This run uses the IHP SG13G2 PDK with a modified .lib file. The gates' delay, capacitance and power values were changed, so the results differ from those of the original IHP SG13G2. The other PDK files (.lef, .gds, wire RC) are unchanged.

$ cat config.mk
export PLATFORM = ihp-sg13g2
export DESIGN_NAME = ctrl_link_tx
export DESIGN_NICKNAME = d
export VERILOG_FILES = /design/src/rtl/ctrl_link_pkg.sv /design/src/rtl/baud_tick_gen.sv /design/src/rtl/ctrl_link_tx.sv
export SDC_FILE = /design/constraint.sdc
export NUM_CORES = 1
export LEC_CHECK = 0
export ABC_CLOCK_PERIOD_IN_PS = 3070
export BUFFER_PORTS_ARGS = -buffer_cell sg13g2_buf_2
export CAP_MARGIN = 25
export CORE_ASPECT_RATIO = 1.25
export CORE_UTILIZATION = 29
export CTS_BUF_LIST = sg13g2_buf_8
export DETAILED_ROUTE_END_ITERATION = 8
export HOLD_SLACK_MARGIN = 0.02
export LIB_FILES = /design/modified/sg13g2_stdcell_typ_1p20V_25C.lib
export PLACE_DENSITY = 0.56
export SLEW_MARGIN = 10
export SYNTH_ARGS = -nofsm -noshare
export SYNTH_HDL_FRONTEND = slang
export SYNTH_SLANG_ARGS = --single-unit
$ cat constraint.sdc
create_clock -name clk -period 3.07 [get_ports clk]
set_input_delay 0.921 -clock clk [delete_from_list [all_inputs] [get_ports clk]]
set_output_delay 0.921 -clock clk [all_outputs]
set_load 0.05 [all_outputs]
$ cat src/rtl/ctrl_link_pkg.sv
// ----------------------------------------------------------------------------
// ctrl_link_pkg
// Shared definitions for the controller serial link, used by the transmitter
// (ctrl_link_tx) and its matching receiver so both agree on framing.
//   - link_state_e    : FSM state encoding
//   - FRAME_DATA_BITS : button bits carried per frame
//   - FRAME_BITS      : total bit times per frame (start + data + parity + stop)
//   - BTN_*           : bit positions inside the btn vector
//   - frame_parity()  : even-parity bit over the button field
// ----------------------------------------------------------------------------
package ctrl_link_pkg;

  localparam int FRAME_DATA_BITS = 5;
  localparam int FRAME_BITS      = 8;

  localparam int BTN_UP     = 0;
  localparam int BTN_DOWN   = 1;
  localparam int BTN_LEFT   = 2;
  localparam int BTN_RIGHT  = 3;
  localparam int BTN_ATTACK = 4;

  typedef enum logic [2:0] {
    ST_IDLE,
    ST_START,
    ST_DATA,
    ST_PARITY,
    ST_STOP,
    ST_GAP
  } link_state_e;

  // Even parity: the parity bit makes the total count of ones even.
  function automatic logic frame_parity(input logic [FRAME_DATA_BITS-1:0] data);
    return ^data;
  endfunction

endpackage

$ cat src/rtl/baud_tick_gen.sv
// ----------------------------------------------------------------------------
// baud_tick_gen
// Modulo-BIT_TICKS counter producing the bit-boundary strobe.
//   clk     : system clock
//   reset   : asynchronous active-high reset (counter -> 0)
//   restart : synchronous clear; holds the counter at 0 while asserted
//   tick    : high on the last clock of every bit time
// ----------------------------------------------------------------------------
module baud_tick_gen #(
  parameter int BIT_TICKS = 868
) (
  input  logic clk,
  input  logic reset,
  input  logic restart,
  output logic tick
);

  localparam int            CW   = (BIT_TICKS > 1) ? $clog2(BIT_TICKS) : 1;
  localparam logic [CW-1:0] LAST = CW'(BIT_TICKS - 1);

  logic [CW-1:0] cnt_q;
  logic [CW-1:0] cnt_d;

  always_comb begin
    if (restart || (cnt_q == LAST)) begin
      cnt_d = '0;
    end else begin
      cnt_d = cnt_q + CW'(1);
    end
  end

  // NOTE: clocked state is always assigned with <= so every register samples
  // the pre-edge values of its neighbours, independent of statement order.
  always_ff @(posedge clk or posedge reset) begin
    if (reset) begin
      cnt_q <= '0;
    end else begin
      cnt_q <= cnt_d;
    end
  end

  assign tick = (cnt_q == LAST);

endmodule

$ cat src/rtl/ctrl_link_tx.sv
// ----------------------------------------------------------------------------
// ctrl_link_tx
// Serial transmitter that repeatedly sends the live button vector to a partner
// board. Frame: start(0), btn[0..4] LSB first, even parity, stop(1), followed
// by GAP_BITS idle-high bit times.
//   clk        : system clock
//   reset      : asynchronous active-high reset (aborts any frame in flight)
//   enable     : 1 = send frames back to back; 0 = finish frame, then idle
//   btn        : {attack, right, left, down, up}, sampled at each frame start
//   tx_line    : registered serial output, idles high
//   busy       : high from the first clock of start to the last clock of stop
//   frame_done : one-clock pulse on the last clock of each stop bit
// ----------------------------------------------------------------------------
module ctrl_link_tx
  import ctrl_link_pkg::*;
#(
  parameter int CLK_HZ    = 100_000_000,
  parameter int BAUD      = 115_200,
  parameter int BIT_TICKS = CLK_HZ / BAUD,
  parameter int GAP_BITS  = 4
) (
  input  logic                       clk,
  input  logic                       reset,
  input  logic                       enable,
  input  logic [FRAME_DATA_BITS-1:0] btn,
  output logic                       tx_line,
  output logic                       busy,
  output logic                       frame_done
);

  localparam logic [2:0] DATA_LAST = 3'(FRAME_DATA_BITS - 1);
  localparam logic [3:0] GAP_LAST  = 4'(GAP_BITS - 1);

  link_state_e                state_q, state_d;
  logic [2:0]                 bit_idx_q, bit_idx_d;
  logic [3:0]                 gap_cnt_q, gap_cnt_d;
  logic [FRAME_DATA_BITS-1:0] shadow_q, shadow_d;
  logic                       tx_q, tx_d;
  logic                       busy_q, busy_d;
  logic [2:0]                 next_idx;
  logic                       bit_tick;

  // The bit counter is held at 0 while idle, so the first start bit after
  // leaving IDLE is a full BIT_TICKS wide; elsewhere it free-runs and wraps
  // exactly on each bit boundary.
  baud_tick_gen #(
    .BIT_TICKS(BIT_TICKS)
  ) u_tick (
    .clk    (clk),
    .reset  (reset),
    .restart(state_q == ST_IDLE),
    .tick   (bit_tick)
  );

  assign next_idx = bit_idx_q + 3'd1;

  // tx_line is updated on the same edge as the state change, so the line
  // value always belongs to the state it is registered alongside.
  always_comb begin
    // NOTE: every next-state signal gets its hold value first; without these
    // defaults the incomplete branches below would infer latches.
    state_d   = state_q;
    bit_idx_d = bit_idx_q;
    gap_cnt_d = gap_cnt_q;
    shadow_d  = shadow_q;
    tx_d      = tx_q;
    busy_d    = busy_q;

    unique case (state_q)
      ST_IDLE: begin
        tx_d   = 1'b1;
        busy_d = 1'b0;
        if (enable) begin
          state_d  = ST_START;
          shadow_d = btn;
          tx_d     = 1'b0;
          busy_d   = 1'b1;
        end
      end
      ST_START: begin
        if (bit_tick) begin
          state_d   = ST_DATA;
          bit_idx_d = '0;
          tx_d      = shadow_q[BTN_UP];
        end
      end
      ST_DATA: begin
        if (bit_tick) begin
          if (bit_idx_q == DATA_LAST) begin
            state_d   = ST_PARITY;
            bit_idx_d = '0;
            tx_d      = frame_parity(shadow_q);
          end else begin
            bit_idx_d = next_idx;
            tx_d      = shadow_q[next_idx];
          end
        end
      end
      ST_PARITY: begin
        if (bit_tick) begin
          state_d = ST_STOP;
          tx_d    = 1'b1;
        end
      end
      ST_STOP: begin
        if (bit_tick) begin
          state_d   = ST_GAP;
          busy_d    = 1'b0;
          gap_cnt_d = '0;
        end
      end
      ST_GAP: begin
        if (bit_tick) begin
          if (gap_cnt_q == GAP_LAST) begin
            gap_cnt_d = '0;
            if (enable) begin
              // Next frame is latched here, so btn changes seen during the
              // previous frame only show up from this frame on.
              state_d  = ST_START;
              shadow_d = btn;
              tx_d     = 1'b0;
              busy_d   = 1'b1;
            end else begin
              state_d = ST_IDLE;
            end
          end else begin
            gap_cnt_d = gap_cnt_q + 4'd1;
          end
        end
      end
      default: begin
        state_d = ST_IDLE;
        tx_d    = 1'b1;
        busy_d  = 1'b0;
      end
    endcase
  end

  always_ff @(posedge clk or posedge reset) begin
    if (reset) begin
      state_q   <= ST_IDLE;
      bit_idx_q <= '0;
      gap_cnt_q <= '0;
      // NOTE: the shadow register is control-path state observed on the line,
      // so it is reset along with the FSM rather than left uninitialised.
      shadow_q  <= '0;
      tx_q      <= 1'b1;
      busy_q    <= 1'b0;
    end else begin
      state_q   <= state_d;
      bit_idx_q <= bit_idx_d;
      gap_cnt_q <= gap_cnt_d;
      shadow_q  <= shadow_d;
      tx_q      <= tx_d;
      busy_q    <= busy_d;
    end
  end

  assign tx_line = tx_q;
  assign busy    = busy_q;

  // Decoded purely from registers (state and bit counter), so there is no
  // path from btn or enable; it is high only on the final clock of STOP.
  assign frame_done = (state_q == ST_STOP) && bit_tick;

endmodule

$ cat ihp-sg13g2_excerpts/config.mk
# From ihp-sg13g2/config.mk (excerpt)
# A value set with ?= is a default, which the design's own settings replace.
export DONT_USE_CELLS += \
sg13g2_lgcp_1 \
sg13g2_sighold \
sg13g2_slgcp_1 \
sg13g2_dfrbp_2
export IO_PLACER_V ?= Metal2
export IO_PLACER_H ?= Metal3
export CORE_MARGIN ?= 17.5
export PLACE_DENSITY ?= 0.65
export MIN_ROUTING_LAYER    ?= Metal2
export MAX_ROUTING_LAYER    ?= Metal5
$ cat ihp-sg13g2_excerpts/tech.lef
# From ihp-sg13g2/lef/sg13g2_tech.lef (excerpt)
LAYER Metal2
  TYPE ROUTING ;
  DIRECTION VERTICAL ;
  PITCH 0.48 ;
  WIDTH 0.20 ;
END Metal2
LAYER Metal3
  TYPE ROUTING ;
  DIRECTION HORIZONTAL ;
  PITCH 0.42 ;
  WIDTH 0.20 ;
END Metal3
LAYER Metal4
  TYPE ROUTING ;
  DIRECTION VERTICAL ;
  PITCH 0.48 ;
  WIDTH 0.20 ;
END Metal4
LAYER Metal5
  TYPE ROUTING ;
  DIRECTION HORIZONTAL ;
  PITCH 0.42 ;
  WIDTH 0.20 ;
END Metal5
# From ihp-sg13g2/lef/sg13g2_stdcell.lef (excerpt)
SITE CoreSite
  CLASS CORE ;
  SIZE 0.48 BY 3.78 ;
END CoreSite
$ cat ihp-sg13g2_excerpts/setRC.tcl
# From ihp-sg13g2/setRC.tcl (excerpt)
# Resistance in kohm and capacitance in pF, per um of wire. Final timing uses extracted values instead.
set_layer_rc -layer Metal2 -resistance 2.53519E-03 -capacitance 1.69121E-04
set_layer_rc -layer Metal3 -resistance 1.54329E-03 -capacitance 1.82832E-04
set_layer_rc -layer Metal4 -resistance 6.31424E-04 -capacitance 1.66454E-04
set_layer_rc -layer Metal5 -resistance 6.84051E-04 -capacitance 8.57431E-05
set_wire_rc -signal -resistance 2.07259E-03 -capacitance 1.73072E-04
set_wire_rc -clock -resistance 2.48603E-03 -capacitance 1.44812E-04
$ cat ihp-sg13g2_excerpts/modified/cells.lib
/* modified .lib (not the original values) */
/* An excerpt, not the whole library; the values are the modified ones that the flow read. Cells:
   for some kinds of gate, the type with the most total area after synthesis of run 1. Some cells of
   the worst setup path after synthesis of run 1 are included. Delay tables are given for some arcs
   of that path, cut to the rows and columns near its slews and loads. Further tables are examples,
   with their first few index points only. Other cells, attributes and tables are omitted. */
/* /design/modified/sg13g2_stdcell_typ_1p20V_25C.lib (modified) */
library (sg13g2_stdcell_typ_1p20V_25C) {
  delay_model : table_lookup;
  capacitive_load_unit (1,pf);
  leakage_power_unit : "1pW";
  time_unit : "1ns";
  voltage_unit : "1V";
  nom_voltage : 1.2;
  power_lut_template (POWER_7x7ds1) {
    variable_1 : input_transition_time;
    variable_2 : total_output_net_capacitance;
  }
  lu_table_template (TIMING_DELAY_7x7ds1) {
    variable_1 : input_net_transition;
    variable_2 : total_output_net_capacitance;
  }
  power_lut_template (passive_POWER_7x1ds1) {
    variable_1 : input_transition_time;
  }
  cell (sg13g2_a21oi_1) {
    area : 9.072;
    cell_leakage_power : 66.3967;
    pin (Y) {
      direction : "output";
      function : "!((A1*A2)+B1)";
      timing () {
        related_pin : "A1";
        timing_sense : negative_unate;
        timing_type : combinational;
        cell_rise (TIMING_DELAY_7x7ds1) {
          index_1 ("0.0186, 0.0966, 0.174");
          index_2 ("0.001, 0.0234, 0.039");
          values ( \
            "0.0295534, 0.112583, 0.169304", \
            "0.0457681, 0.133032, 0.19002", \
            "0.0546441, 0.150225, 0.207938" \
          );
        }
      }
    }
    pin (A1) {
      direction : "input";
      capacitance : 0.00316462;
    }
    pin (A2) {
      direction : "input";
      capacitance : 0.00320196;
    }
    pin (B1) {
      direction : "input";
      capacitance : 0.0030222;
    }
  }
  cell (sg13g2_and2_1) {
    area : 9.072;
    cell_leakage_power : 83.9421;
    pin (X) {
      direction : "output";
      function : "(A*B)";
      timing () {
        related_pin : "A";
        timing_sense : positive_unate;
        timing_type : combinational;
        cell_rise (TIMING_DELAY_7x7ds1) {
          index_1 ("0.0186, 0.0966, 0.174");
          index_2 ("0.001, 0.0234, 0.039");
          values ( \
            "0.0682864, 0.139134, 0.184149", \
            "0.101442, 0.173292, 0.218228", \
            "0.123199, 0.195901, 0.241069" \
          );
        }
      }
    }
    pin (A) {
      direction : "input";
      capacitance : 0.00246628;
    }
    pin (B) {
      direction : "input";
      capacitance : 0.00246004;
    }
  }
  cell (sg13g2_buf_1) {
    area : 7.2576;
    cell_leakage_power : 69.4997;
    pin (X) {
      direction : "output";
      function : "A";
    }
    pin (A) {
      direction : "input";
      capacitance : 0.00303294;
    }
  }
  cell (sg13g2_buf_2) {
    area : 9.072;
    pin (X) {
      direction : "output";
      function : "A";
      timing () {
        related_pin : "A";
        timing_sense : positive_unate;
        timing_type : combinational;
        cell_rise (TIMING_DELAY_7x7ds1) {
          index_1 ("0.174, 0.3294");
          index_2 ("0.001, 0.0468");
          values ( \
            "0.0930091, 0.150439", \
            "0.120706, 0.181476" \
          );
        }
      }
    }
    pin (A) {
      direction : "input";
      capacitance : 0.00350981;
    }
  }
  cell (sg13g2_dfrbpq_1) {
    area : 48.9888;
    cell_leakage_power : 234.837;
    pin (Q) {
      direction : "output";
      function : "IQ";
      timing () {
        related_pin : "CLK";
        timing_sense : non_unate;
        timing_type : rising_edge;
        cell_rise (TIMING_DELAY_7x7ds1) {
          index_1 ("0.0186, 0.0966");
          index_2 ("0.001, 0.0234");
          values ( \
            "0.114108, 0.161736", \
            "0.141535, 0.189582" \
          );
        }
      }
    }
    pin (CLK) {
      direction : "input";
      capacitance : 0.00252041;
      internal_power () {
        rise_power (passive_POWER_7x1ds1) {
          index_1 ("0.0186, 0.0966, 0.174");
          values ( \
            "0.0119305, 0.0115133, 0.0115419" \
          );
        }
      }
    }
    pin (D) {
      direction : "input";
      capacitance : 0.00129185;
    }
    pin (RESET_B) {
      direction : "input";
      capacitance : 0.00462886;
    }
    ff (IQ,IQN) {
      clear : "RESET_B'";
      clocked_on : "CLK";
      next_state : "D";
    }
  }
  cell (sg13g2_inv_1) {
    area : 5.4432;
    cell_leakage_power : 40.322;
    pin (Y) {
      direction : "output";
      function : "!(A)";
      timing () {
        related_pin : "A";
        timing_sense : negative_unate;
        timing_type : combinational;
        cell_rise (TIMING_DELAY_7x7ds1) {
          index_1 ("0.0186, 0.0966, 0.174");
          index_2 ("0.001, 0.0234, 0.039");
          values ( \
            "0.0135727, 0.056032, 0.0845704", \
            "0.02629, 0.0840701, 0.113746", \
            "0.0326431, 0.10628, 0.139416" \
          );
        }
      }
    }
    pin (A) {
      direction : "input";
      capacitance : 0.00349829;
    }
  }
  cell (sg13g2_mux2_1) {
    area : 18.144;
    cell_leakage_power : 108.389;
    pin (X) {
      direction : "output";
      function : "(!S*A0)+(S*A1)";
      timing () {
        related_pin : "A0";
        timing_sense : positive_unate;
        timing_type : combinational;
        cell_rise (TIMING_DELAY_7x7ds1) {
          index_1 ("0.0186, 0.0966");
          index_2 ("0.001, 0.0234");
          values ( \
            "0.0474351, 0.0898365", \
            "0.068758, 0.111359" \
          );
        }
      }
      internal_power () {
        related_pin : "S";
        rise_power (POWER_7x7ds1) {
          index_1 ("0.0186, 0.0966, 0.174");
          index_2 ("0.001, 0.0234, 0.039");
          values ( \
            "0.0117998, 0.0122946, 0.0123303", \
            "0.0116811, 0.0121507, 0.0122267", \
            "0.0116405, 0.0120181, 0.0120982" \
          );
        }
      }
    }
    pin (A0) {
      direction : "input";
      capacitance : 0.00272494;
    }
    pin (A1) {
      direction : "input";
      capacitance : 0.00282692;
    }
    pin (S) {
      direction : "input";
      capacitance : 0.0049493;
    }
  }
  cell (sg13g2_nand2_1) {
    area : 7.2576;
    cell_leakage_power : 35.7481;
    pin (Y) {
      direction : "output";
      function : "!(A*B)";
    }
    pin (A) {
      direction : "input";
      capacitance : 0.00366513;
    }
    pin (B) {
      direction : "input";
      capacitance : 0.00378221;
    }
  }
  cell (sg13g2_nand3_1) {
    area : 9.072;
    pin (Y) {
      direction : "output";
      function : "!(A*B*C)";
      timing () {
        related_pin : "C";
        timing_sense : negative_unate;
        timing_type : combinational;
        cell_fall (TIMING_DELAY_7x7ds1) {
          index_1 ("0.0186, 0.0966");
          index_2 ("0.001, 0.0234");
          values ( \
            "0.0588656, 0.198288", \
            "0.0853797, 0.230476" \
          );
        }
      }
    }
    pin (A) {
      direction : "input";
      capacitance : 0.00365731;
    }
    pin (B) {
      direction : "input";
      capacitance : 0.00382205;
    }
    pin (C) {
      direction : "input";
      capacitance : 0.00378355;
    }
  }
  cell (sg13g2_nand4_1) {
    area : 10.8864;
    pin (Y) {
      direction : "output";
      function : "!(A*B*C*D)";
      timing () {
        related_pin : "B";
        timing_sense : negative_unate;
        timing_type : combinational;
        cell_fall (TIMING_DELAY_7x7ds1) {
          index_1 ("0.0186, 0.0966, 0.174");
          index_2 ("0.001, 0.0234, 0.039");
          values ( \
            "0.0733599, 0.256674, 0.382678", \
            "0.100018, 0.289662, 0.416284", \
            "0.119002, 0.320943, 0.448496" \
          );
        }
      }
    }
    pin (A) {
      direction : "input";
      capacitance : 0.00364621;
    }
    pin (B) {
      direction : "input";
      capacitance : 0.00382313;
    }
    pin (C) {
      direction : "input";
      capacitance : 0.00384692;
    }
    pin (D) {
      direction : "input";
      capacitance : 0.00380916;
    }
  }
  cell (sg13g2_nor2_1) {
    area : 7.2576;
    cell_leakage_power : 59.7049;
    pin (Y) {
      direction : "output";
      function : "!(A+B)";
      timing () {
        related_pin : "B";
        timing_sense : negative_unate;
        timing_type : combinational;
        cell_rise (TIMING_DELAY_7x7ds1) {
          index_1 ("0.0966, 0.174, 0.3294");
          index_2 ("0.039, 0.0648, 0.108");
          values ( \
            "0.287513, 0.433315, 0.677014", \
            "0.32137, 0.467102, 0.710739", \
            "0.387888, 0.538255, 0.782474" \
          );
        }
      }
      internal_power () {
        related_pin : "B";
        rise_power (POWER_7x7ds1) {
          index_1 ("0.0186, 0.0966, 0.174");
          index_2 ("0.001, 0.0234");
          values ( \
            "0.00193233, 0.00229375", \
            "0.00186016, 0.00207464", \
            "0.00199346, 0.0020555" \
          );
        }
      }
    }
    pin (A) {
      direction : "input";
      capacitance : 0.00334475;
    }
    pin (B) {
      direction : "input";
      capacitance : 0.00321097;
    }
  }
  cell (sg13g2_nor4_2) {
    area : 21.7728;
    pin (Y) {
      direction : "output";
      function : "!(A+B+C+D)";
      timing () {
        related_pin : "B";
        timing_sense : negative_unate;
        timing_type : combinational;
        cell_rise (TIMING_DELAY_7x7ds1) {
          index_1 ("0.0186, 0.0966, 0.174, 0.3294");
          index_2 ("0.001, 0.0468");
          values ( \
            "0.104274, 0.373585", \
            "0.129137, 0.39975", \
            "0.145318, 0.420559", \
            "0.167614, 0.460019" \
          );
        }
      }
    }
    pin (A) {
      direction : "input";
      capacitance : 0.00633477;
    }
    pin (B) {
      direction : "input";
      capacitance : 0.00628888;
    }
    pin (C) {
      direction : "input";
      capacitance : 0.00623927;
    }
    pin (D) {
      direction : "input";
      capacitance : 0.00608737;
    }
  }
  cell (sg13g2_o21ai_1) {
    area : 9.072;
    cell_leakage_power : 65.8528;
    pin (Y) {
      direction : "output";
      function : "!((A1+A2)*B1)";
      timing () {
        related_pin : "A1";
        timing_sense : negative_unate;
        timing_type : combinational;
        cell_rise (TIMING_DELAY_7x7ds1) {
          index_1 ("0.0186, 0.0966");
          index_2 ("0.001, 0.0234, 0.039");
          values ( \
            "0.0421101, 0.140885, 0.20852", \
            "0.0600694, 0.1613, 0.229113" \
          );
        }
      }
    }
    pin (A1) {
      direction : "input";
      capacitance : 0.00330412;
    }
    pin (A2) {
      direction : "input";
      capacitance : 0.00327379;
    }
    pin (B1) {
      direction : "input";
      capacitance : 0.00314544;
    }
  }
  cell (sg13g2_or2_1) {
    area : 9.072;
    cell_leakage_power : 85.0223;
    pin (X) {
      direction : "output";
      function : "(A+B)";
      timing () {
        related_pin : "A";
        timing_sense : positive_unate;
        timing_type : combinational;
        cell_rise (TIMING_DELAY_7x7ds1) {
          index_1 ("0.0186, 0.0966");
          index_2 ("0.001, 0.0234, 0.039");
          values ( \
            "0.0563667, 0.122341, 0.165774", \
            "0.0935304, 0.160028, 0.203514" \
          );
        }
      }
    }
    pin (A) {
      direction : "input";
      capacitance : 0.00293781;
    }
    pin (B) {
      direction : "input";
      capacitance : 0.00273357;
    }
  }
  cell (sg13g2_xnor2_1) {
    area : 14.5152;
    cell_leakage_power : 75.9591;
    pin (Y) {
      direction : "output";
      function : "!(A^B)";
      timing () {
        related_pin : "A";
        timing_sense : non_unate;
        timing_type : combinational;
        cell_rise (TIMING_DELAY_7x7ds1) {
          index_1 ("0.0186, 0.0966");
          index_2 ("0.001, 0.0234");
          values ( \
            "0.0543961, 0.186415", \
            "0.0819378, 0.218583" \
          );
        }
      }
    }
    pin (A) {
      direction : "input";
      capacitance : 0.00674615;
    }
    pin (B) {
      direction : "input";
      capacitance : 0.00610597;
    }
  }
}
(results with the modified .lib)
### Yosys cells after proc, flatten, opt, wreduce, memory -nomap -nowiden

Index checks and enable logic that the tools add are counted.

| storage, ports and cells | value |
|---|---|
| flip-flop bits (word level) | 27 |
| input bits | 8 |
| output and inout bits | 3 |
| word-level logic and storage cells | 84 |

| cells by class | value |
|---|---|
| add/sub/neg operators | 3 |
| $lt $le $gt $ge | 1 |
| equality and inequality tests | 17 |
| multiplexer cells | 40 |
| bitwise logic cells | 2 |
| reductions and logical operators | 14 |

Operators with widths:

| cell | number |
|---|---|
| $mux W3 | 11 |
| $ne A2 B2 Y1 const B | 9 |
| $pmux W3 S6 | 1 |
| $mux W1 | 15 |
| $mux W5 | 3 |
| $mux W4 | 3 |
| $add A10 B1 Y10 const B | 1 |
| $eq A10 B10 Y1 const B | 1 |
| $mux W10 | 1 |
| $pmux W5 S2 | 1 |
| $eq A3 B3 Y1 const B | 3 |
| $reduce_and A3 Y1 | 3 |
| $pmux W4 S2 | 1 |
| $reduce_and A8 Y1 | 1 |
| $reduce_and A7 Y1 | 1 |
| $eq A3 B2 Y1 const B | 2 |
| $pmux W1 S6 | 1 |
| $pmux W3 S2 | 1 |
| $reduce_bool A2 Y1 | 3 |
| $reduce_and A5 Y1 | 1 |
| $reduce_xor A5 Y1 | 1 |
| $add A4 B1 Y4 const B | 1 |
| $eq A4 B2 Y1 const B | 1 |
| $lt A3 B4 Y1 const B | 1 |
| 9 further kinds | 10 |

### Logic depth before layout (Yosys ltp)

Gate-level depths: netlist of run 1.

| logic depth | value |
|---|---|
| word-level depth | 6 |
| mapped depth | 6 |

### Cells and area by module

Synthesis of run 1 repeated with hierarchy kept, for this count alone.

| unflattened totals | value |
|---|---|
| cell total of the unflattened synthesis | 175 |
| area, all modules | 2884.7 µm² |

Modules (own cells, without submodules):

| module | instances | cells an instance | area each (µm²) |
|---|---|---|---|
| ctrl_link_tx | 1 | 121 | 1930.4 |
| baud_tick_gen | 1 | 54 | 954.4 |

### Worst setup path before layout of run 1

Ideal clock, no wire load.

| timing path | value |
|---|---|
| kind | register to output |
| from | reg u_tick.cnt_q[0] |
| to | out frame_done |
| data arrival time | 1.193 ns |
| slack | 0.956 ns |
| stages on the path, launching flop included | 6 |
| path through | dfrbpq_1 nand4_1 nor4_2 buf_2 nand3_1 nor2_1 |

| between the ends | value |
|---|---|
| longest elaborated chain between the ends | 2 |

Ends and longest elaborated chain:

| what | line | RTL |
|---|---|---|
| from (decl) | baud_tick_gen.sv:21 | `logic [CW-1:0] cnt_q;` |
| from (signal assigned) | baud_tick_gen.sv:38 | `cnt_q <= cnt_d;` |
| $eq A10 B10 Y1 | baud_tick_gen.sv:42 | `assign tick = (cnt_q == LAST);` |
| $logic_and A1 B1 Y1 | ctrl_link_tx.sv:164 | `assign frame_done = (state_q == ST_STOP) && bit_tick;` |
| to (decl) | ctrl_link_tx.sv:28 | `output logic frame_done` |

Every way passes these cells.

### Worst setup path in the final report of run 1

Same ends and word-level chain as after synthesis.

### The excerpt's cells in the synthesized netlist of run 1

Instances and area:

| cell type | number | area of all instances (µm²) |
|---|---|---|
| dfrbpq_1 | 27 | 1322.7 |
| nor2_1 | 21 | 152.4 |
| mux2_1 | 8 | 145.2 |
| nand2_1 | 18 | 130.6 |
| xnor2_1 | 9 | 130.6 |
| o21ai_1 | 13 | 117.9 |
| nand4_1 | 8 | 87.1 |
| nand3_1 | 8 | 72.6 |
| a21oi_1 | 7 | 63.5 |
| inv_1 | 10 | 54.4 |
| and2_1 | 4 | 36.3 |
| buf_1 | 3 | 21.8 |
| nor4_2 | 1 | 21.8 |
| or2_1 | 2 | 18.1 |
| buf_2 | 1 | 9.1 |
| other types (10) | 23 | 279.4 |
| total | 163 | 2663.5 |

### Slew, load and delay along the worst setup path after synthesis of run 1

Ideal clock, no wire load.

| launch | value |
|---|---|
| kind | register to output |
| clock arrival at the launching flip-flop | 0.0000 ns |

Arc by arc:

| cell type | timing arc | transitions | input slew (ns) | load (pF) | cell delay (ns) | arrival at the output (ns) |
|---|---|---|---|---|---|---|
| dfrbpq_1 | CLK->Q | rise->rise | 0.0000 | 0.0198 | 0.1476 | 0.1476 |
| nand4_1 | B->Y | rise->fall | 0.0653 | 0.0063 | 0.1337 | 0.2812 |
| nor4_2 | B->Y | fall->rise | 0.1138 | 0.0155 | 0.2186 | 0.4998 |
| buf_2 | A->X | rise->rise | 0.1888 | 0.0374 | 0.1416 | 0.6414 |
| nand3_1 | C->Y | rise->fall | 0.0703 | 0.0159 | 0.1716 | 0.8130 |
| nor2_1 | B->Y | fall->rise | 0.1665 | 0.0500 | 0.3802 | 1.1932 |

| end of the path | value |
|---|---|
| data arrival time | 1.1932 ns |
| required time | 2.1490 ns |
| slack | 0.9558 ns |

(results with the modified .lib)
==> results of run 1 <==
sequential cells by signal, summed over array words and instances (netlist names):
name          flops
tx_line           1
state_q           3
bit_idx_q         3
gap_cnt_q         4
shadow_q          5
u_tick.cnt_q     10
busy              1
per-stage QoR:
step | std cells | total power [mW] | hold WS, ns | setup WS, ns | instance area (um2)
after CTS | 185 | 0.954 | 0.216 | 0.885 | 2920
after global routing | 185 | 0.983 | 0.225 | 0.781 | 2920
final | 185 | 0.945 | 0.216 | 0.899 | 2920
after detailed placement | 179 | 0.728 | 0.211 | 1.02 | 2800
after global placement | 179 | 0.727 | 0.210 | 1.04 | 2800
after floorplan | 163 | 0.702 | 0.200 | 0.956 | 2660
layout make-up:
type / instances / area [um2] / area share (%)
clock inverter: 1 / 5.44 / 0.186
sequential: 27 / 1320 / 45.3
multi-input combinational: 122 / 1260 / 43.0
inverter: 10 / 54.4 / 1.86
timing repair buffer: 20 / 163 / 5.59
clock buffer: 5 / 118 / 4.04
synth_stat cells (2+ instances only):
| master | instances |
|---|---|
| a21o_1 | 4 |
| nand2b_1 | 3 |
| o21ai_1 | 13 |
| nand3_1 | 8 |
| dfrbpq_1 | 27 |
| nand2_1 | 18 |
| a21oi_1 | 7 |
| nor2_1 | 21 |
| a221oi_1 | 2 |
| xor2_1 | 6 |
| inv_1 | 10 |
| xnor2_1 | 9 |
| or2_1 | 2 |
| and2_1 | 4 |
| mux2_1 | 8 |
| nand4_1 | 8 |
| nor3_1 | 3 |
| buf_1 | 3 |
per-layer routing:
metal	global-route usage [%]	vias up	share of wire (%)
Metal1	-	625	-
Metal2	9.60	535	56
Metal3	5.02	16	43
Metal4	0	0	0.89
Metal5	0	-	0
worst max-delay path, delay by kind of cell, from the launching register on:
| kind | cells | cell delay (ns) |
|---|---|---|
| buffers and inverters | 1 | 0.13 |
| AND/OR/NAND/NOR | 4 | 0.85 |
| flip-flops | 1 | 0.17 |
cells by family (layout without fill, tap and decap cells):
logic type	after synthesis	in the layout	share of synthesized area, %
muxes	8	8	5.45
AOI/OAI and AO/OA	27	27	10.2
and+or+nand+nor	72	72	23.3
DFF	27	27	49.7
buffers and inverters	14	36	3.20
xor gates and xnor gates	15	15	8.17
power breakdown:
part           internal (mW)  switching (mW)
combinational         0.0490          0.0485
clock                  0.138          0.0835
sequential             0.592          0.0333
path summary, 6_finish.rpt:
check / end / startpoint / slack (ns)
hold reg to reg: gap_cnt_q[1] / gap_cnt_q[1] / 0.22
setup reg to reg: bit_idx_q[1] / u_tick.cnt_q[0] / 1.64
min in group asynchronous: u_tick.cnt_q[0] / reset / 1.01
setup / recovery: frame_done / u_tick.cnt_q[0] / 0.90
max in group asynchronous: bit_idx_q[2] / reset / 1.83
hold / removal: gap_cnt_q[1] / gap_cnt_q[1] / 0.22
==> impl_metrics.toml, run 1 <==
[outcome]
status = "complete, no violations"

[setup_path]
cp_slowest_cell = "nor4_2"
cp_slowest_stage_delay_ns = 0.31
crit_fanout = 6
crit_chain = "nand4_1 -> nor4_2 -> nand3_1 -> nor2_1 -> buf_2"
worst_setup_path_start_kind = "flop"
cp-end-kind = "primary output"
worstSetupPathType = "flop to primary output"
worstPathArrival_ns = 1.25
r2r_cells = 6
crit_required_ns = 2.15

[final_layout]
fillers = 595
final_common_cell = "dfrbpq_1"
nNetsFinal = 194
antenna-diode-count = 0
drive_gt1_share_pct = 8.65
final_util_pct = 33.5
area_growth_pct = 9.60
final_cell_mix = "dfrbpq_1 (27), nor2_1 (21), nand2_1 (18)"

[synth]
syn-num-nets = 171
ys_seq_area_share_pct = 49.7
yosysTopAreaCell = "dfrbpq_1"
synth_area_leaders = "dfrbpq_1 (50%), nor2_1 (5.7%), mux2_1 (5.4%)"
ys.flop_type = "dfrbpq_1"
ys_types = 25
synth_cells = 163
syn_avg_cell_area_um2 = 16.3
synth_top_area_share_pct = 49.7
syn_area_um2 = 2660
ys_ff_latch = 27
synth_warnings = 1

[route]
ant_nets = 0
avgViaCountPerCell = 6.36
firstDrtPassIters = 4
wl_metal2_mm = 2.19
drt-wirelength-per-cell_um = 21.2
routed_wl_mm = 3.93
vias = 1176
metal3_length_mm = 1.70
detail_route.drc_violations = 0
drtIter0Drc = 108
wl_metal4_um = 35

[floorplan]
dieWidth_um = 121
die_area_um2 = 17200
core-area_um2 = 8720
rows = 27
die-height_um = 142
ioPinCount = 11
start_util_pct = 30.5
num_tap_cells = 0

[timing]
finalCriticalPeriod_ns = 2.17
final-hold-violation-count = 0
timing.slew.headroom_pct = 85.8
setup_violations = 0
grt_setup_unrepaired = "false"
fin_skew_ns = 0.00235
post-route-period-util_pct = 70.7
maxClockFrequency_ghz = 0.461
setup_tns_ns = 0
drv_fanout = 0
slew_viol_final = 0
tightest_slew_ns = 0.357

[clock_tree]
cts_setup_buffers = 0
cts_htree_levels = 2
clock-sinks = 27
clk_pin_slew_ns = 0.02
cts_hold_buf = 0
clockBufferDepth = 2
root_buffer = "buf_8"
cts_tree = "done"
postCtsResizedCells = 0
cts_buffers = 5
clock_latency_ns = 0.12

[global_routing]
track_usage_pct = 3.53
grt_first_pass_wirelength_mm = 6.86
grt_max_degree = 9
antenna_found_initial = 0
grt_pass1_vias = 1158
grt_overflow = 0

[placed_design]
io_buffers = 10
globalplace.congestion = 0.454
dp.final_hpwl_mm = 2.98

[power]
ir_worst_vdd_uv = 2450
leakage_nw = 149
power_density_nw_per_um2 = 324

[worst_hold_path]
min_path_type = "flop to flop"
hold-path-cell-count = 2

[flow_run]
cap_viol_max_count = 0
Power figures use the tool's default switching activity.
==> run 2: changes to the inputs <==
Settings changed: ABC_CLOCK_PERIOD_IN_PS 3070 to 2050.
Clock period 3.07 ns to 2.05 ns, I/O delays scaled along.
(results with the modified .lib)
==> run 2 against run 1 <==
Net effect: clock-buffer cell count stayed put; global-route usage rose by 0.13 points; sequential share of layout area down 0.22 points; first-iteration DRC count shrank 46%; clock skew about the same; core utilization rose by 0.17 points; via count shrank 1.5%; wire length decreased by 0.28%; sequential power rose by 50%; combinational power up 49%; register-to-register slack got worse by 1.0 ns; final cell count is 1.1% higher; largest power group unchanged; highest routed layer unchanged.
==> impl_metrics.toml, run 2 (synthesis results as in run 1) <==
[outcome]
status = "complete, no violations"

[final_layout]
final_cell_mix = "dfrbpq_1 (27), nor2_1 (21), nand2_1 (18)"
nNetsFinal = 196
antenna-diode-count = 0
reg_top3 = "u_tick.cnt_q: 10 flops, shadow_q: 5 flops, gap_cnt_q: 4 flops"
design_area_um2 = 2930
area_growth_pct = 10.1
top_register = "u_tick.cnt_q"
largest_register_ffs = 10
final_common_cell = "dfrbpq_1"
drive_gt1_share_pct = 8.56
fillers = 588

[floorplan]
ioPinCount = 11
die-height_um = 142
die_area_um2 = 17200
core-area_um2 = 8720
dieWidth_um = 121
num_tap_cells = 0
rows = 27
start_util_pct = 30.5

[clock_tree]
clock-sinks = 27
cts_buffers = 5
cts_setup_buffers = 0
clockBufferDepth = 2
cts_hold_buf = 0
clock_latency_ns = 0.12
cts_htree_levels = 2
root_buffer = "buf_8"
postCtsResizedCells = 0
cts_tree = "done"
clk_pin_slew_ns = 0.02

[timing]
tightest_slew_ns = 0.350
drv_fanout = 0
setup_violations = 0
fin_ws_ns = 0.329
grt_setup_unrepaired = "false"
slew_viol_final = 0
setup_tns_ns = 0
finalCriticalPeriod_ns = 1.72
whs_ns = 0.217
timing.slew.headroom_pct = 86.0
post-route-period-util_pct = 84.0
maxClockFrequency_ghz = 0.581
fin_skew_ns = 0.00234
final-hold-violation-count = 0

[placed_design]
dp_slack_ns = 0.438
globalplace.congestion = 0.455
dpl-instance-area_um2 = 2810
io_buffers = 10
dp.final_hpwl_mm = 2.94

[setup_path]
worstPathArrival_ns = 1.11
critPathLaunch = "u_tick.cnt_q[0]"
regToRegSetupSlack_ns = 0.62
reg2reg_to = "bit_idx_q[1]"
r2r_cells = 7
worst_setup_path_start_kind = "flop"
crit_fanout = 5
crit_family = "simple AND/OR/NAND/NOR gates"
r2r-start = "u_tick.cnt_q[0]"
crit_buf_inv = 1
cp_slowest_cell = "nand3_1"
crit_chain = "nand4_1 -> nor4_2 -> nand3_1 -> nor2_1 -> buf_2"
path_depth = 5
worstSetupPathType = "flop to primary output"
cp-end-kind = "primary output"
worstSetupEndpoint = "frame_done"
crit_required_ns = 1.43
cp_slowest_stage_delay_ns = 0.25

[route]
wl_metal2_mm = 2.23
drtIter0Drc = 58
wl_metal4_um = 31
ant_nets = 0
routed_wl_mm = 3.92
avgViaCountPerCell = 6.19
drt-wirelength-per-cell_um = 20.9
metal3_length_mm = 1.65
firstDrtPassIters = 4
vias = 1158
detail_route.drc_violations = 0

[global_routing]
grt_first_pass_wirelength_mm = 7.06
grt_pass1_vias = 1205
antenna_found_initial = 0
use_metal3_pct = 5.19
grt_max_degree = 9
track_usage_pct = 3.66
grt_overflow = 0
top_usage_layer = "Metal2"
use_metal2_pct = 9.96
grtUsagemetal4_pct = 0

[flow_run]
cap_viol_max_count = 0

[worst_hold_path]
min_path_type = "flop to flop"

[power]
leakage_nw = 148
power_density_nw_per_um2 = 484
ir_worst_vdd_uv = 2460
total_power_mw = 1.42
## run 2: worst register-to-register path: stages (launching register included)
cell      delay, ns
dfrbpq_1       0.17
nand4_1        0.15
nor4_2         0.20
buf_1          0.13
buf_1          0.15
nand3_1        0.26
or4_1          0.24
nand2_1        0.04
## run 2: worst min-delay path by stage
stage | start | endpoint | depth (start not counted)
detailed placement | tx_line | tx_line | 1
CTS | tx_line | tx_line | 1
global route | tx_line | tx_line | 1
floorplan | gap_cnt_q[1] | gap_cnt_q[1] | 2
global placement | tx_line | tx_line | 1
finish | tx_line | tx_line | 1
## run 2: layout make-up
| type | instances | area (um2) | area share, % |
|---|---|---|---|
| clock buffer | 5 | 118 | 4.02 |
| clock inverter | 1 | 5.44 | 0.186 |
| inverter | 10 | 54.4 | 1.86 |
| multi-input combinational | 122 | 1260 | 42.8 |
| sequential | 27 | 1320 | 45.1 |
| timing repair buffer | 22 | 178 | 6.06 |
## run 2: power by group
group,internal (mW),switching (mW)
Combinational,0.0736,0.0710
Clock,0.207,0.128
Sequential,0.887,0.0512
Total,1.17,0.250
## run 2: metal layers
| metal | share of wire, % | vias up |
|---|---|---|
| Metal5 | 0 | - |
| Metal4 | 0.79 | 0 |
| Metal3 | 42 | 13 |
| Metal2 | 57 | 512 |
| Metal1 | - | 633 |
## run 2: through the flow
| stage | util (%) | cells |
|---|---|---|
| floorplan | - | 163 |
| global placement | 32.2 | 181 |
| detailed placement | 32.2 | 181 |
| CTS | 33.6 | 187 |
| global route | 33.6 | 187 |
| finish | 33.6 | 187 |
==> run 3: changes to the inputs <==
Settings changed: ABC_CLOCK_PERIOD_IN_PS 2050 to 1500, PLACE_DENSITY 0.56 to 0.57.
Clock period 2.05 ns to 1.5 ns, I/O delays scaled along.
(results with the modified .lib)
==> run 3 against run 2 <==
Net effect: first-iteration DRC count down 3.4%; sequential cell count did not move; die area unchanged; final cell count is 1.1% higher; clock power grew 37%; non-clock buffer count increased by 2; clock skew is 0.00060 ns lower; clock-buffer cell count is the same; critical path type unchanged.
==> impl_metrics.toml, run 3 (synthesis results as in run 1) <==
[outcome]
status = "complete, no violations"

[placed_design]
dp.cells = 183
io_buffers = 10
dp.final_hpwl_mm = 3.13
dp_slack_ns = 0.209
dpl-instance-area_um2 = 2830
globalplace.congestion = 0.452

[clock_tree]
cts_setup_buffers = 0
cts_tree = "done"
clock_latency_ns = 0.12
cts_htree_levels = 2
clockBufferDepth = 2
postCtsResizedCells = 0
cts_hold_buf = 0
clk_pin_slew_ns = 0.02
root_buffer = "buf_8"
clock-sinks = 27
cts_buffers = 5

[global_routing]
grt_first_pass_wirelength_mm = 6.97
grt_max_degree = 9
track_usage_pct = 3.64
grt_overflow = 0
grt_pass1_vias = 1186
antenna_found_initial = 0

[route]
drtIter0Drc = 56
drt-wirelength-per-cell_um = 21.9
routed_wl_mm = 4.14
detail_route.drc_violations = 0
wl_metal2_mm = 2.41
metal3_length_mm = 1.70
firstDrtPassIters = 4
top_layer = "Metal4"
avgViaCountPerCell = 6.01
vias = 1136
wl_metal4_um = 28
ant_nets = 0

[power]
leakage_nw = 147
total_power_mw = 1.94
power_density_nw_per_um2 = 658
ir_worst_vdd_uv = 2550

[floorplan]
start_util_pct = 30.5
ioPinCount = 11
rows = 27
num_tap_cells = 0
die-height_um = 142
core-area_um2 = 8720
die_area_um2 = 17200
dieWidth_um = 121

[worst_hold_path]
min_path_type = "flop to flop"

[timing]
maxClockFrequency_ghz = 0.711
slew_viol_final = 0
fin_skew_ns = 0.00174
setup_violations = 0
whs_ns = 0.217
post-route-period-util_pct = 93.7
finalCriticalPeriod_ns = 1.41
setup_tns_ns = 0
drv_fanout = 0
tightest_slew_ns = 0.251
final-hold-violation-count = 0
grt_setup_unrepaired = "false"
fin_ws_ns = 0.0939
timing.slew.headroom_pct = 90.0

[setup_path]
cp-end-kind = "primary output"
worst_setup_path_start_kind = "flop"
cp_slowest_stage_delay_ns = 0.17
worstSetupPathType = "flop to primary output"
cp_slowest_cell = "dfrbpq_1"
crit_fanout = 5
worstPathArrival_ns = 0.96
crit_required_ns = 1.05
crit_chain = "nand4_1 -> nor4_2 -> nand3_1 -> nor2_2 -> buf_2"

[final_layout]
reg_top3 = "u_tick.cnt_q: 10 flops, shadow_q: 5 flops, gap_cnt_q: 4 flops"
area_growth_pct = 10.8
final_cell_mix = "dfrbpq_1 (27), nor2_1 (20), nand2_1 (18)"
top_register = "u_tick.cnt_q"
layout.cells.non_filler = 189
final_util_pct = 33.9
antenna-diode-count = 0
largest_register_ffs = 10
nNetsFinal = 198
design_area_um2 = 2950
drive_gt1_share_pct = 8.99
final_common_cell = "dfrbpq_1"

[flow_run]
cap_viol_max_count = 0
run 3: cell types whose count changed in the layout (fill, tap and decap cells not counted):
cell    before  now
buf_1       12   14
nor2_2       0    1
nor2_1      21   20
run 3: routing by layer:
| layer | up-vias | track usage, % |
|---|---|---|
| Metal1 | 633 | - |
| Metal2 | 497 | 9.57 |
| Metal3 | 6 | 5.43 |
| Metal4 | 0 | 0 |
| Metal5 | - | 0 |
run 3: worst max-delay path, delay by kind of cell (launching register included):
family                 cells  cell delay, ns
AND/OR/NAND/NOR            4            0.55
flip-flops                 1            0.17
buffers and inverters      1            0.12
run 3: power breakdown:
part | internal, mW | switching, mW
sequential | 1.21 | 0.0691
clock | 0.283 | 0.176
combinational | 0.101 | 0.101
total | 1.60 | 0.346
run 3: layout make-up:
class                           count  area [um2]
Fill cell                         601        5770
Sequential cell                    27        1320
Multi-Input combinational cell    122        1260
Timing Repair Buffer               24         192
Clock buffer                        5         118
Inverter                           10        54.4
Clock inverter                      1        5.44
run 3: path summary, 6_finish.rpt:
path / start / endpoint / slack, ns / depth (start not counted)
worst min-delay path: tx_line / tx_line / 0.22 / 1
worst max-delay path: u_tick.cnt_q[0] / frame_done / 0.09 / 5
max in group asynchronous: reset / bit_idx_q[2] / 0.74 / 3
min in group asynchronous: reset / busy / 0.56 / 2
worst max register to register: u_tick.cnt_q[0] / bit_idx_q[1] / 0.23 / 6
worst min register to register: tx_line / tx_line / 0.22 / 1
